--- config.mk ---
export PLATFORM = ihp-sg13g2
export DESIGN_NAME = keypad_entry_ctrl
export DESIGN_NICKNAME = d
export VERILOG_FILES = /design/src/rtl/keypad_entry_ctrl_pkg.sv /design/src/rtl/key_debouncer.sv /design/src/rtl/keypad_entry_ctrl.sv
export SDC_FILE = /design/constraint.sdc
export NUM_CORES = 1
export LEC_CHECK = 0
export BUFFER_PORTS_ARGS = -buffer_cell sg13g2_buf_2
export CORE_ASPECT_RATIO = 1.1
export CORE_MARGIN = 20
export CORE_UTILIZATION = 50
export DETAILED_ROUTE_END_ITERATION = 10
export PLACE_DENSITY = 0.7
export REMOVE_ABC_BUFFERS = 1
export SYNTH_ARGS = -nofsm -noshare
export SYNTH_HDL_FRONTEND = slang
export SYNTH_SLANG_ARGS = --single-unit
--- constraint.sdc ---
create_clock -name ck -period 1.7 [get_ports ck]
set_input_delay 0.425 -clock ck [delete_from_list [all_inputs] [get_ports ck]]
set_output_delay 0.425 -clock ck [all_outputs]
set_load 0.02 [all_outputs]
--- src/rtl/keypad_entry_ctrl_pkg.sv ---
// Shared key-code constants, debouncer state encoding and key classification
// for the keypad entry controller.
package keypad_entry_ctrl_pkg;

   localparam logic [3:0] KEY_STAR      = 4'hA;
   localparam logic [3:0] KEY_HASH      = 4'hB;
   localparam logic [3:0] KEY_MAX_DIGIT = 4'h9;

   typedef enum logic [1:0] {
      IDLE       = 2'd0,
      PRESS_DB   = 2'd1,
      HELD       = 2'd2,
      RELEASE_DB = 2'd3
   } press_state_t;

   function automatic logic is_digit(input logic [3:0] code);
      return (code <= KEY_MAX_DIGIT);
   endfunction

endpackage

--- src/rtl/key_debouncer.sv ---
// Synchronizes the raw key level and debounces press and release; emits one
// accept pulse (with the sampled key code) each time a press is confirmed.
module key_debouncer #(
   parameter int DEBOUNCE_CYCLES = 16
) (
   input  logic       ck,
   input  logic       reset_n,
   input  logic       key_valid,
   input  logic [3:0] key_code,
   output logic       accept,
   output logic [3:0] code,
   output logic       idle
);
   import keypad_entry_ctrl_pkg::*;

   localparam int CW = $clog2(DEBOUNCE_CYCLES + 1);
   localparam logic [CW-1:0] CNT_LAST = CW'(DEBOUNCE_CYCLES - 1);

   press_state_t  state, state_next;
   logic [CW-1:0] cnt, cnt_next;
   logic          accept_next;
   logic          sync1, synced;

   // The first stable level is counted on the IDLE/HELD exit, so DEBOUNCE_CYCLES >= 2 is assumed.
   always_ff @(posedge ck or negedge reset_n) begin
      if (!reset_n) begin
         sync1  <= 1'b0;
         synced <= 1'b0;
         state  <= IDLE;
         cnt    <= '0;
         accept <= 1'b0;
         code   <= 4'h0;
      end else begin
         sync1  <= key_valid;
         synced <= sync1;
         state  <= state_next;
         cnt    <= cnt_next;
         accept <= accept_next;
         if (accept_next) begin
            code <= key_code;
         end
      end
   end

   always_comb begin
      state_next  = state;
      cnt_next    = cnt;
      accept_next = 1'b0;
      case (state)
         IDLE: begin
            if (synced) begin
               state_next = PRESS_DB;
               cnt_next   = CW'(1);
            end
         end
         PRESS_DB: begin
            if (!synced) begin
               state_next = IDLE;
               cnt_next   = '0;
            end else if (cnt == CNT_LAST) begin
               state_next  = HELD;
               cnt_next    = '0;
               accept_next = 1'b1;
            end else begin
               cnt_next = cnt + CW'(1);
            end
         end
         HELD: begin
            if (!synced) begin
               state_next = RELEASE_DB;
               cnt_next   = CW'(1);
            end
         end
         RELEASE_DB: begin
            if (synced) begin
               state_next = HELD;
               cnt_next   = '0;
            end else if (cnt == CNT_LAST) begin
               state_next = IDLE;
               cnt_next   = '0;
            end else begin
               cnt_next = cnt + CW'(1);
            end
         end
         default: begin
            state_next = IDLE;
            cnt_next   = '0;
         end
      endcase
   end

   assign idle = (state == IDLE);

endmodule

--- src/rtl/keypad_entry_ctrl.sv ---
// Keypad entry controller: turns debounced key accepts into digit writes,
// compare/clear requests, overflow reporting and an idle auto-clear.
module keypad_entry_ctrl #(
   parameter int DEBOUNCE_CYCLES = 16,
   parameter int MAX_DIGITS      = 6,
   parameter int TIMEOUT_CYCLES  = 1024
) (
   input  logic                  ck,
   input  logic                  reset_n,
   input  logic                  key_valid,
   input  logic [3:0]            key_code,
   output logic [3:0]            data,
   output logic [MAX_DIGITS-1:0] input_cs,
   output logic                  is_pressed,
   output logic                  compare,
   output logic                  clear_input,
   output logic [2:0]            digit_count,
   output logic                  overflow
);
   import keypad_entry_ctrl_pkg::*;

   localparam int TW = $clog2(TIMEOUT_CYCLES + 1);
   localparam logic [TW-1:0] TMO_LAST = TW'(TIMEOUT_CYCLES - 1);
   localparam logic [2:0]    MAX_CNT  = 3'(MAX_DIGITS);

   logic          accept;
   logic [3:0]    key;
   logic          fsm_idle;
   logic          write_pend;
   logic          star_pend;
   logic [TW-1:0] tmo_cnt;

   key_debouncer #(
      .DEBOUNCE_CYCLES(DEBOUNCE_CYCLES)
   ) u_debouncer (
      .ck       (ck),
      .reset_n  (reset_n),
      .key_valid(key_valid),
      .key_code (key_code),
      .accept   (accept),
      .code     (key),
      .idle     (fsm_idle)
   );

   // data is loaded one cycle ahead of the cell select so it is stable at the cs rising edge;
   // the '*' clear trails compare by one cycle so the two never overlap.
   always_ff @(posedge ck or negedge reset_n) begin
      if (!reset_n) begin
         data        <= 4'h0;
         input_cs    <= '0;
         is_pressed  <= 1'b0;
         compare     <= 1'b0;
         clear_input <= 1'b0;
         digit_count <= 3'd0;
         overflow    <= 1'b0;
         write_pend  <= 1'b0;
         star_pend   <= 1'b0;
         tmo_cnt     <= '0;
      end else begin
         is_pressed  <= 1'b0;
         compare     <= 1'b0;
         clear_input <= 1'b0;
         overflow    <= 1'b0;
         input_cs    <= '0;
         write_pend  <= 1'b0;
         star_pend   <= 1'b0;

         if (write_pend) begin
            input_cs    <= MAX_DIGITS'(1) << digit_count;
            digit_count <= digit_count + 3'd1;
         end
         if (star_pend) begin
            clear_input <= 1'b1;
            digit_count <= 3'd0;
         end

         // An accept restarts the idle timer and wins over a timeout in the same cycle.
         if (accept) begin
            is_pressed <= 1'b1;
            tmo_cnt    <= '0;
            if (is_digit(key)) begin
               if (digit_count < MAX_CNT) begin
                  data       <= key;
                  write_pend <= 1'b1;
               end else begin
                  overflow <= 1'b1;
               end
            end else if (key == KEY_STAR) begin
               compare   <= 1'b1;
               star_pend <= 1'b1;
            end else if (key == KEY_HASH) begin
               clear_input <= 1'b1;
               digit_count <= 3'd0;
            end
         end else if (!fsm_idle || digit_count == 3'd0 || write_pend || star_pend) begin
            tmo_cnt <= '0;
         end else if (tmo_cnt == TMO_LAST) begin
            tmo_cnt     <= '0;
            clear_input <= 1'b1;
            digit_count <= 3'd0;
         end else begin
            tmo_cnt <= tmo_cnt + TW'(1);
         end
      end
   end

endmodule

==> reports/metrics.cfg, run 1 <==
[clocking]
cts_buffers = 9
clkTransAtPathRegs_ns = 0.04
cts.sinks = 43
cts-resized-gates = 0
insertion_delay_ns = 0.22
cts.path.max_buffers = 2
ctsHoldBuffers = 0
cts_tree = done
cts_root_buffer = buf_4
postCtsSetupBuffers = 0
htree_levels = 3

[critical_path]
cpPeakStageDelay_ns = 0.25
crit_type = reg -> reg
endpoint_kind = flip-flop
cp.arrival_ns = 1.21
reg2reg_slack_ns = 0.59
critPathLaunchType = flip-flop
slowest_stage = dfrbpq_1
cp_cell_sequence = nand3_1, nor3_2, and2_1, mux2_1
worstPathRequired_ns = 1.80
worstPathMaxFanout = 6

[sta]
finalCritPeriodShare_pct = 65.04
finalHoldViolCount = 0
setup_ws_ns = 0.5943
max_slew_margin_pct = 88.44
fin_skew_ns = 0.004510
setup_viol = 0
rsz0062_at_grt = no
tns_ns = 0
drv_fanout = 0
maxSlewViolCount = 0
fmax_mhz = 904.4
worstMarginPinSlew_ns = 0.2899
period_needed_ns = 1.106

[die]
fp.dieW_um = 117.9
core_area_um2 = 6134
die-area_um2 = 14820
ios = 24
num_rows = 21
die_y_um = 125.7
start_util_pct = 54.42
taps = 0

[placement]
port_buffers = 23
place_hpwl_um = 3592
gp_congestion = 0.4790
place_ws_ns = 0.5790

[layout]
fillCellCount = 316
finalNetCount = 200
multi_input_area_um2 = 1101
ff_latch_area_um2 = 2107
n_antenna_cell = 0
drive_above_1_share_pct = 19.90
syn2layout_area_growth_pct = 10.71
fin_util_pct = 60.25

[power_and_ir_drop]
p_per_area_nw_per_um2 = 499.3
p_leak_nw = 169.3
peakVddDrop_mv = 2.613

[drt]
wl_metal3_um = 1865
wl_metal2_um = 2855
wl_um = 4781
final_antenna_net_count = 0
first_iter_violations = 36
dr.pass1.iters = 4
routed_via_density = 5.923
wl_metal4_um = 60
drc = 0
num_vias = 1161
wire_per_inst_um = 24.39

[synth]
avgSynthCellArea_um2 = 21.68
ys_top_cells_by_area = dfrbpq_1, mux2_1, xor2_1
synth_cells = 154
yosysTopAreaCell = dfrbpq_1
synth_cell_types = 28
synth-seq-area-share_pct = 63.10
ys_ff_latch = 43
yosys_warnings = 1
synth_top_flop_cell = dfrbpq_1
netlist_area_um2 = 3338
synth_top_area_share_pct = 63.10

[global_routing]
antenna_found_initial = 0
grt_usage_pct = 4.751
grt_pass1_vias = 1211
overflow = 0
grt_pass1_wl_um = 7596
grt_max_degree = 9

[status]
outcome = completed

[job]
cap_violations = 0

[worst_hold_path]
hold_class = reg -> reg

cell type report:
cell class                 instances  area share [%]
sequential                        43           57.00
multi-input combinational         98           29.80
timing repair buffer              34           7.904
clock buffer                       9           3.535
inverter                           7           1.031
clock inverter                     5          0.7364
path summary, 6_finish.rpt:
path / cells past startpoint / end / startpoint
hold reg to reg: 0 / u_debouncer.synced$_DFF_PN0_ / u_debouncer.sync1$_DFF_PN0_
max in group asynchronous: 3 / tmo_cnt[6]$_DFF_PN0_ / reset_n
setup / recovery: 4 / u_debouncer.code[0]$_DFFE_PN0P_ / u_debouncer.cnt[0]$_DFFE_PN0P_
setup reg to reg: 4 / u_debouncer.code[0]$_DFFE_PN0P_ / u_debouncer.cnt[0]$_DFFE_PN0P_
min in group asynchronous: 1 / u_debouncer.sync1$_DFF_PN0_ / reset_n
hold / removal: 0 / u_debouncer.synced$_DFF_PN0_ / u_debouncer.sync1$_DFF_PN0_
kinds of logic (layout without fill, tap and decap cells):
| logic type | after synthesis | in the layout | synth area share (%) |
|---|---|---|---|
| AOI/OAI and AO/OA | 10 | 10 | 2.989 |
| xor gates and xnor gates | 15 | 15 | 6.522 |
| buffers and inverters | 13 | 55 | 3.913 |
| DFF | 43 | 43 | 63.10 |
| muxes | 8 | 8 | 4.348 |
| and+or+nand+nor | 65 | 65 | 19.13 |
per-stage QoR:
step / std cells / total power [mW] / instance area (µm²) / hold WS [ns]
finish: 196 / 1.845 / 3696 / 0.2011
global route: 196 / 1.893 / 3696 / 0.2074
CTS: 196 / 1.858 / 3696 / 0.2035
detailed placement: 182 / 1.440 / 3538 / 0.1916
global placement: 182 / 1.437 / 3538 / 0.1867
floorplan: 148 / 1.414 / 3246 / 0.1836
flip-flops by register name, summed over array words and instances, names as in the netlist:
name                flops
write_pend              1
input_cs                6
u_debouncer.synced      1
u_debouncer.sync1       1
overflow                1
digit_count             3
u_debouncer.accept      1
u_debouncer.code        4
tmo_cnt                11
is_pressed              1
clear_input             1
star_pend               1
u_debouncer.state       2
u_debouncer.cnt         5
data                    4
critical path: cells and delay by family, from the launching register on:
kind | cells | cell delay, ns
DFF | 1 | 0.25
muxes | 1 | 0.19
and+or+nand+nor | 3 | 0.56
cell usage after synthesis, types with 4 or more instances:
library cell,number
and2_1,4
dfrbpq_1,43
inv_1,7
mux2_1,8
nand2_1,11
nand3_1,7
nand4_1,4
nor2_1,15
nor3_1,5
nor3_2,4
o21ai_1,6
xnor2_1,7
xor2_1,8
where the power goes:
group | switching, mW | internal (mW)
logic | 0.0236 | 0.0155
clock network | 0.219 | 0.203
registers | 0.00945 | 1.37
total | 0.252 | 1.59
layout by cell type, fill, tap and decap left out:
cell type,instances
nand4_1,4
a221oi_1,1
and2_1,4
nor2_1,15
nand3_1,7
nor2b_1,2
or4_1,2
nor4_1,3
and4_1,3
and3_1,2
a21o_1,1
nor3_1,5
xnor2_1,7
or3_1,1
dfrbpq_1,43
mux2_1,8
buf_4,9
nor3_2,4
nand3b_1,1
nand2_1,11
o21ai_1,6
xor2_1,8
nor4_2,1
inv_1,12
a21oi_1,2
buf_2,25
buf_1,9
per-layer routing:
layer | share of wire, % | vias to the layer above | track usage [%]
Metal1 | - | 650 | -
Metal2 | 60 | 495 | 13.28
Metal3 | 39 | 16 | 6.611
Metal4 | 1.3 | 0 | 0
Metal5 | 0 | - | 0
No activity file was read; power rests on OpenSTA's default activity.
==> inputs of run 2 (changes only) <==
--- a/config.mk
+++ b/config.mk
@@ -5,12 +5,13 @@
 export SDC_FILE = /design/constraint.sdc
 export NUM_CORES = 1
 export LEC_CHECK = 0
+export ABC_AREA = 1
 export BUFFER_PORTS_ARGS = -buffer_cell sg13g2_buf_2
 export CORE_ASPECT_RATIO = 1.1
 export CORE_MARGIN = 20
 export CORE_UTILIZATION = 50
 export DETAILED_ROUTE_END_ITERATION = 10
-export PLACE_DENSITY = 0.7
+export PLACE_DENSITY = 0.73
 export REMOVE_ABC_BUFFERS = 1
 export SYNTH_ARGS = -nofsm -noshare
 export SYNTH_HDL_FRONTEND = slang
==> constraint.sdc (replaced) <==
create_clock -name ck -period 0.9 [get_ports ck]
set_input_delay 0.225 -clock ck [delete_from_list [all_inputs] [get_ports ck]]
set_output_delay 0.225 -clock ck [all_outputs]
set_load 0.02 [all_outputs]
==> run 2 against run 1 <==
Effect of this change: the flow now finishes with violations (negative setup slack); via count grew 13%; area after synthesis shrank 6.7%; sequential share of layout area shrank 5.7 points; synthesized cell count grew 1.3%; cell count grew 23%; worst setup slack lost 0.69 ns; clock skew is essentially flat; fmax grew 11%; clock-buffer cell count is the same; final area grew 12%; combinational power grew 150%; register-to-register slack lost 0.69 ns; critical path type unchanged; critical endpoint is now digit_count[2]$_DFF_PN0_.
==> reports/metrics.cfg, run 2 <==
[die]
die-area_um2 = 14150  ; -4.5%
taps = 0  ; unchanged
num_rows = 21  ; unchanged
ios = 24  ; unchanged
die_y_um = 122.8  ; -2.3%
start_util_pct = 52.38  ; -2.0 points
core_area_um2 = 5944  ; -3.1%
fp.dieW_um = 115.2  ; -2.3%

[job]
cap_violations = 0  ; unchanged

[clocking]
ctsHoldBuffers = 0  ; unchanged
cts.path.max_buffers = 2  ; unchanged
cts_buffers = 9  ; unchanged
cts_tree = done
htree_levels = 3  ; unchanged
insertion_delay_ns = 0.23  ; about the same
cts.sinks = 43  ; unchanged
cts_root_buffer = buf_4
clkTransAtPathRegs_ns = 0.04  ; about the same

[critical_path]
worstPathMaxFanout = 4  ; -2
critPathLaunchType = flip-flop
cp.arrival_ns = 1.11  ; -0.10 ns
crit_type = reg -> reg
endpoint_kind = flip-flop
worstPathRequired_ns = 1.01  ; -0.79 ns

[drt]
num_vias = 1310  ; +13%
final_antenna_net_count = 0  ; unchanged
routed_via_density = 5.436  ; -8.2%
wl_metal4_um = 130  ; +120%
wire_per_inst_um = 21.85  ; -10%
drc = 0  ; unchanged
wl_metal2_um = 2945  ; +3.2%
first_iter_violations = 67  ; +86%
wl_um = 5265  ; +10%
wl_metal3_um = 2190  ; +17%
dr.pass1.iters = 4  ; unchanged

[synth]
synth-seq-area-share_pct = 67.66  ; +4.6 points
synth_cells = 156  ; +1.3%
yosysTopAreaCell = dfrbpq_1
ys_top_cells_by_area = dfrbpq_1, nor2_1, nor3_1
netlist_area_um2 = 3114  ; -6.7%
synth_top_area_share_pct = 67.66  ; +4.6 points
synth_common_cells = dfrbpq_1, inv_1, nor2_1, nor3_1, nand2_1
ys_ff_latch = 43  ; unchanged
yosys_warnings = 1  ; unchanged
synth.most_common_cell = dfrbpq_1
avgSynthCellArea_um2 = 19.96  ; -7.9%
synth_top_flop_cell = dfrbpq_1
synth_cell_types = 21  ; -25%

[placement]
port_buffers = 23  ; unchanged
place_hpwl_um = 3775  ; +5.1%
dpl.cell_count = 213  ; +17%
gp_congestion = 0.5119  ; +6.9%

[sta]
tns_ns = -0.8124  ; -0.8124 ns
fin_skew_ns = 0.004829  ; +0.0003186 ns
setup_viol = 13  ; +13
finalHoldViolCount = 0  ; unchanged
worstMarginPinSlew_ns = 0.1575  ; -0.1324 ns
fmax_mhz = 1001  ; +11%
finalCritPeriodShare_pct = 111.0  ; +46 points
max_slew_margin_pct = 93.72  ; +5.3 points
period_needed_ns = 0.9988  ; -0.1069 ns
setup_ws_ns = -0.09884  ; -0.6931 ns
rsz0062_at_grt = yes
maxSlewViolCount = 0  ; unchanged
drv_fanout = 0  ; unchanged

[layout]
reg_top3 = tmo_cnt (11), input_cs (6), u_debouncer.cnt (5)
n_antenna_cell = 0  ; unchanged
layout_commonest_cell = buf_1
syn2layout_area_growth_pct = 32.93
drive_above_1_share_pct = 35.68  ; +16 points
largest_reg_flops = 11  ; unchanged
finalNetCount = 245  ; +23%
layout_common_cells = buf_1, dfrbpq_1, buf_2
largest-register = tmo_cnt
final_cells = 241  ; +23%

[power_and_ir_drop]
p_leak_nw = 142.8  ; -16%
power.total_mw = 3.500  ; +90%
peakVddDrop_mv = 5.253  ; +100%
p_per_area_nw_per_um2 = 845.7  ; +69%

[status]
outcome = finished, violations left
violations = negative setup slack

[global_routing]
antenna_found_initial = 0  ; unchanged
grt_pass1_vias = 1309  ; +8.1%
grt_max_degree = 9  ; unchanged
grt_pass1_wl_um = 8200  ; +8.0%
overflow = 0  ; unchanged
grt_usage_pct = 5.199  ; +0.45 points

[worst_hold_path]
hold_class = in -> reg

==> run 2: cell count changes after synthesis, sizes merged, moves of 4 or more <==
cell and delta:
xor2 -7, inv +14, nor2 +6, buf -5
xnor2 -4, nor3 +7, a21oi +6
==> run 2: final cells by class <==
type | count | area [µm²]
Inverter | 21 | 130.6
Multi-Input combinational cell | 91 | 970.7
Fill cell | 268 | 1805
Clock inverter | 5 | 27.22
Timing Repair Buffer | 72 | 754.8
Sequential cell | 43 | 2125
Clock buffer | 9 | 130.6
==> run 2: cell families (layout without fill, tap and decap cells) <==
| kind of cell | after synthesis | after routing | synth area share, % |
|---|---|---|---|
| compound gates | 12 | 12 | 3.554 |
| mux | 6 | 6 | 3.497 |
| buf+inv | 22 | 107 | 3.904 |
| xor+xnor | 4 | 4 | 1.865 |
| simple gates | 69 | 69 | 19.52 |
| flops | 43 | 43 | 67.66 |
==> run 2: what timing repair did <==
item | CTS | global route
pin swaps | 3 | 10
endpoints found under the setup margin | 20 | 30
setup buffers | 3 | 13
resized for setup | 17 | 33
==> run 2: worst paths after layout <==
check,slack (ns),startpoint,end,cells past startpoint
min,0.09,key_valid,u_debouncer.sync1$_DFF_PN0_,1
max in group asynchronous,0.40,reset_n,tmo_cnt[3]$_DFF_PN0_,3
max reg2reg,-0.1,tmo_cnt[1]$_DFF_PN0_,digit_count[2]$_DFF_PN0_,7
max,-0.1,tmo_cnt[1]$_DFF_PN0_,digit_count[2]$_DFF_PN0_,7
min in group asynchronous,0.26,reset_n,data[3]$_DFFE_PN0P_,1
min reg2reg,0.20,u_debouncer.sync1$_DFF_PN0_,u_debouncer.synced$_DFF_PN0_,0
==> run 2: report_power, final <==
| part | internal (mW) | switching (mW) |
|---|---|---|
| Sequential | 2.60 | 0.00794 |
| Clock | 0.384 | 0.416 |
| Combinational | 0.0444 | 0.0521 |
| Total | 3.02 | 0.477 |
==> run 2: metrics by stage <==
stage / hold WS (ns) / worst slack, ns / util (%) / instance area [µm²]
6_report: 0.08667 / -0.09884 / 69.63 / 4139
5_1_grt: 0.06508 / -0.1810 / 69.63 / 4139
4_1_cts: 0.07861 / -0.06302 / 65.78 / 3910
3_5_place_dp: 0.1858 / -0.07292 / 61.45 / 3652
3_3_place_gp: 0.1847 / -0.08273 / 61.45 / 3652
2_1_floorplan: 0.1836 / -0.2131 / - / 3106
==> run 2: critical path, stage by stage (launching register included) <==
cell and delay [ns]:
dfrbpq_2 0.19, nand2_2 0.06, nor3_2 0.08, nand4_1 0.15, nor3_2 0.16, nand3_1 0.12, nand2_2 0.07, nor2b_1 0.04
==> run 2: layer usage <==
layer / vias up / part of all wire (%) / global-route usage, %
Metal1: 719 / - / -
Metal4: 0 / 2.5 / 0
Metal3: 24 / 42 / 7.958
Metal2: 567 / 56 / 13.58
Metal5: - / 0 / 0
==> inputs of run 3 (changes only) <==
--- a/config.mk
+++ b/config.mk
@@ -15,4 +15,5 @@
 export REMOVE_ABC_BUFFERS = 1
 export SYNTH_ARGS = -nofsm -noshare
 export SYNTH_HDL_FRONTEND = slang
+export SYNTH_HIERARCHICAL = 1
 export SYNTH_SLANG_ARGS = --single-unit
==> run 3 against run 2 <==
Effect of this change: the flow still finishes with violations (negative setup slack); clock power rose by 0.9%; hold slack got worse by 0.0051 ns; wire length rose by 5.0%; worst setup slack improved by 0.0089 ns; critical path type unchanged.
==> reports/metrics.cfg, run 3 <==
[critical_path]
critPathLaunchType = flip-flop
cp.arrival_ns = 1.11  ; about the same
crit_type = reg -> reg
crit_top_cell = nor3_2
slowest_stage = dfrbpq_2
worstPathRequired_ns = 1.02  ; about the same
worstPathMaxFanout = 3  ; -1
cp_cell_sequence = nand2_2, nor3_2, nand4_1, nor3_2, buf_2, and2_1, nor2_1
endpoint_kind = flip-flop
cpPeakStageDelay_ns = 0.19  ; about the same

[power_and_ir_drop]
sw_frac_of_total_pct = 14.27  ; +0.66 points
peakVddDrop_mv = 7.437  ; +42%
switching_power_uw = 498.8  ; +4.7%
combPwrFrac_pct = 2.9  ; about the same
p_leak_nw = 142.9  ; about the same
p_per_area_nw_per_um2 = 840.8  ; -0.58%
power_frac_seq_pct = 74.0  ; -0.4 points
pwr-share-clk_pct = 23.1  ; +0.2 points
p_int_mw = 2.996  ; -0.90%

[layout]
ff_latch_area_um2 = 2125  ; unchanged
multi_input_area_um2 = 1065  ; +9.7%
layout_commonest_cell = dfrbpq_1
drive_above_1_share_pct = 36.14  ; +0.46 points
final_cells = 249  ; +3.3%
reg_top3 = tmo_cnt (11), input_cs (6), u_debouncer/cnt (5)
largest_reg_flops = 11  ; unchanged
fin_area_um2 = 4157  ; +0.44%
n_antenna_cell = 0  ; unchanged
fin_util_pct = 69.05  ; -0.58 points
largest-register = tmo_cnt
layout_common_cells = dfrbpq_1, buf_1, buf_2
syn2layout_area_growth_pct = 30.24
finalNetCount = 253  ; +3.3%
fillCellCount = 287  ; +7.1%

[global_routing]
grt_pass1_vias = 1406  ; +7.4%
overflow = 0  ; unchanged
grt_pass1_wl_um = 8344  ; +1.8%
antenna_found_initial = 0  ; unchanged
grt_usage_pct = 5.257  ; +0.058 points
grt_max_degree = 9  ; unchanged

[die]
ios = 24  ; unchanged
start_util_pct = 53.01  ; +0.63 points
taps = 0  ; unchanged
fp.dieW_um = 116.2  ; +0.81%
die-area_um2 = 14380  ; +1.7%
core_area_um2 = 6020  ; +1.3%
die_y_um = 123.8  ; +0.84%
num_rows = 21  ; unchanged

[drt]
wl_um = 5526  ; +5.0%
wl_metal3_um = 2155  ; -1.6%
drc = 0  ; unchanged
routed_via_density = 5.739  ; +5.6%
wl_metal4_um = 178  ; +37%
wire_per_inst_um = 22.19  ; +1.6%
first_iter_violations = 73  ; +9.0%
dr.pass1.iters = 4  ; unchanged
wl_metal2_um = 3192  ; +8.4%
final_antenna_net_count = 0  ; unchanged
num_vias = 1429  ; +9.1%
top_layer_used = Metal4

[sta]
rsz0062_at_grt = yes
setup_ws_ns = -0.08990  ; +0.008941 ns
period_needed_ns = 0.9899  ; -0.008941 ns
whs_ns = 0.08159  ; -0.005077 ns
max_slew_margin_pct = 91.72  ; -2.0 points
maxSlewViolCount = 0  ; unchanged
fmax_mhz = 1010  ; +0.90%
setup_viol = 10  ; -3
finalHoldViolCount = 0  ; unchanged
fin_skew_ns = 0.002891  ; -0.001938 ns
worstMarginPinSlew_ns = 0.2077  ; +0.05013 ns
finalCritPeriodShare_pct = 110.0  ; -0.99 points
drv_fanout = 0  ; unchanged

[clocking]
cts_tree = done
ctsHoldBuffers = 0  ; unchanged
cts_buffers = 9  ; unchanged
insertion_delay_ns = 0.23  ; about the same
cts.path.max_buffers = 2  ; unchanged
clkTransAtPathRegs_ns = 0.04  ; about the same
cts.sinks = 43  ; unchanged
htree_levels = 3  ; unchanged
cts_root_buffer = buf_4

[placement]
dpl.cell_count = 225  ; +5.6%
place_hpwl_um = 3825  ; +1.3%
place_area_um2 = 3656  ; about the same
port_buffers = 23  ; unchanged
gp_congestion = 0.5510  ; +7.6%

[synth]
yosysTopAreaCell = dfrbpq_1
synth_cell_types = 19  ; -9.5%
synth_top_flop_cell = dfrbpq_1
synth_common_cells = dfrbpq_1, inv_1, nor2_1, nand2_1, nor3_1
synth_top_area_share_pct = 66.00  ; -1.7 points
synth.most_common_cell = dfrbpq_1
ys_ff_latch = 43  ; unchanged
synth_cells = 170  ; +9.0%
yosys_warnings = 4  ; +3
ys_top_cells_by_area = dfrbpq_1, nor2_1, nand2_1
avgSynthCellArea_um2 = 18.77  ; -5.9%
synth-seq-area-share_pct = 66.00  ; -1.7 points
netlist_area_um2 = 3192  ; +2.5%

[worst_hold_path]
hold_class = in -> reg

[status]
outcome = finished, violations left
violations = negative setup slack

[job]
cap_violations = 0  ; unchanged

## run 3: cell count changes after synthesis, moves of 2 or more
cell      previous run  this run
inv_1               21        24
mux2_1               6         3
nand2_1             11        20
nand2b_1             2         0
nand4_1              2         5
nor2_1              20        23
## run 3: final cells by class
cell class,instances,share of cell area (%)
Clock buffer,9,3.143
Clock inverter,5,0.6547
Inverter,24,3.317
Multi-Input combinational cell,101,25.62
Sequential cell,43,51.11
Timing Repair Buffer,67,16.15
## run 3: cell families after synthesis
group | share of synthesized area, %
AOI/OAI and AO/OA | 3.411
xor gates and xnor gates | 2.274
buffers and inverters | 4.605
DFF | 66.00
muxes | 1.706
and+or+nand+nor | 22.00
## run 3: final timing paths
path	slack, ns	cells after the start	to	start
min reg2reg	0.20	0	u_debouncer/synced$_DFF_PN0_	u_debouncer/sync1$_DFF_PN0_
max in group asynchronous	0.41	2	input_cs[4]$_DFF_PN0_	reset_n
min	0.08	1	u_debouncer/sync1$_DFF_PN0_	key_valid
max	-0.09	7	tmo_cnt[9]$_DFF_PN0_	tmo_cnt[1]$_DFF_PN0_
min in group asynchronous	0.21	1	star_pend$_DFF_PN0_	reset_n
max reg2reg	-0.09	7	tmo_cnt[9]$_DFF_PN0_	tmo_cnt[1]$_DFF_PN0_
## run 3: through the flow
stage | setup TNS (ns) | worst slack [ns] | power (mW)
global placement | -0.4800 | -0.06271 | 2.686
floorplan | -0.9242 | -0.1719 | 2.636
global route | -1.614 | -0.1547 | 3.595
CTS | -0.4645 | -0.08842 | 3.496
finish | -0.4760 | -0.08990 | 3.495
detailed placement | -1.039 | -0.09360 | 2.694
## run 3: repair_timing
| action | in CTS | in global routing |
|---|---|---|
| resized for setup | 10 | 46 |
| setup buffers | 4 | 7 |
| endpoints found under the setup margin | 24 | 28 |
| gates cloned | 0 | 0 |
| pin swaps | 4 | 16 |
## run 3: power groups by stage
stage	clock network, mW	registers, mW	logic [mW]
global route	0.903	2.58	0.111
CTS	0.831	2.58	0.0883
global placement	0	2.61	0.0776
floorplan	0	2.61	0.0257
finish	0.807	2.59	0.102
detailed placement	0	2.61	0.0843
## run 3: layer usage
metal | up-vias | track usage (%)
Metal1 | 739 | -
Metal2 | 662 | 14.60
Metal4 | 0 | 0
Metal5 | - | 0
Metal3 | 28 | 7.386
## run 3: worst max-delay path: cells and delay by family, from the launching register on
family | cells | cell delay [ns]
and+or+nand+nor | 6 | 0.58
DFF | 1 | 0.19
buffers and inverters | 1 | 0.11
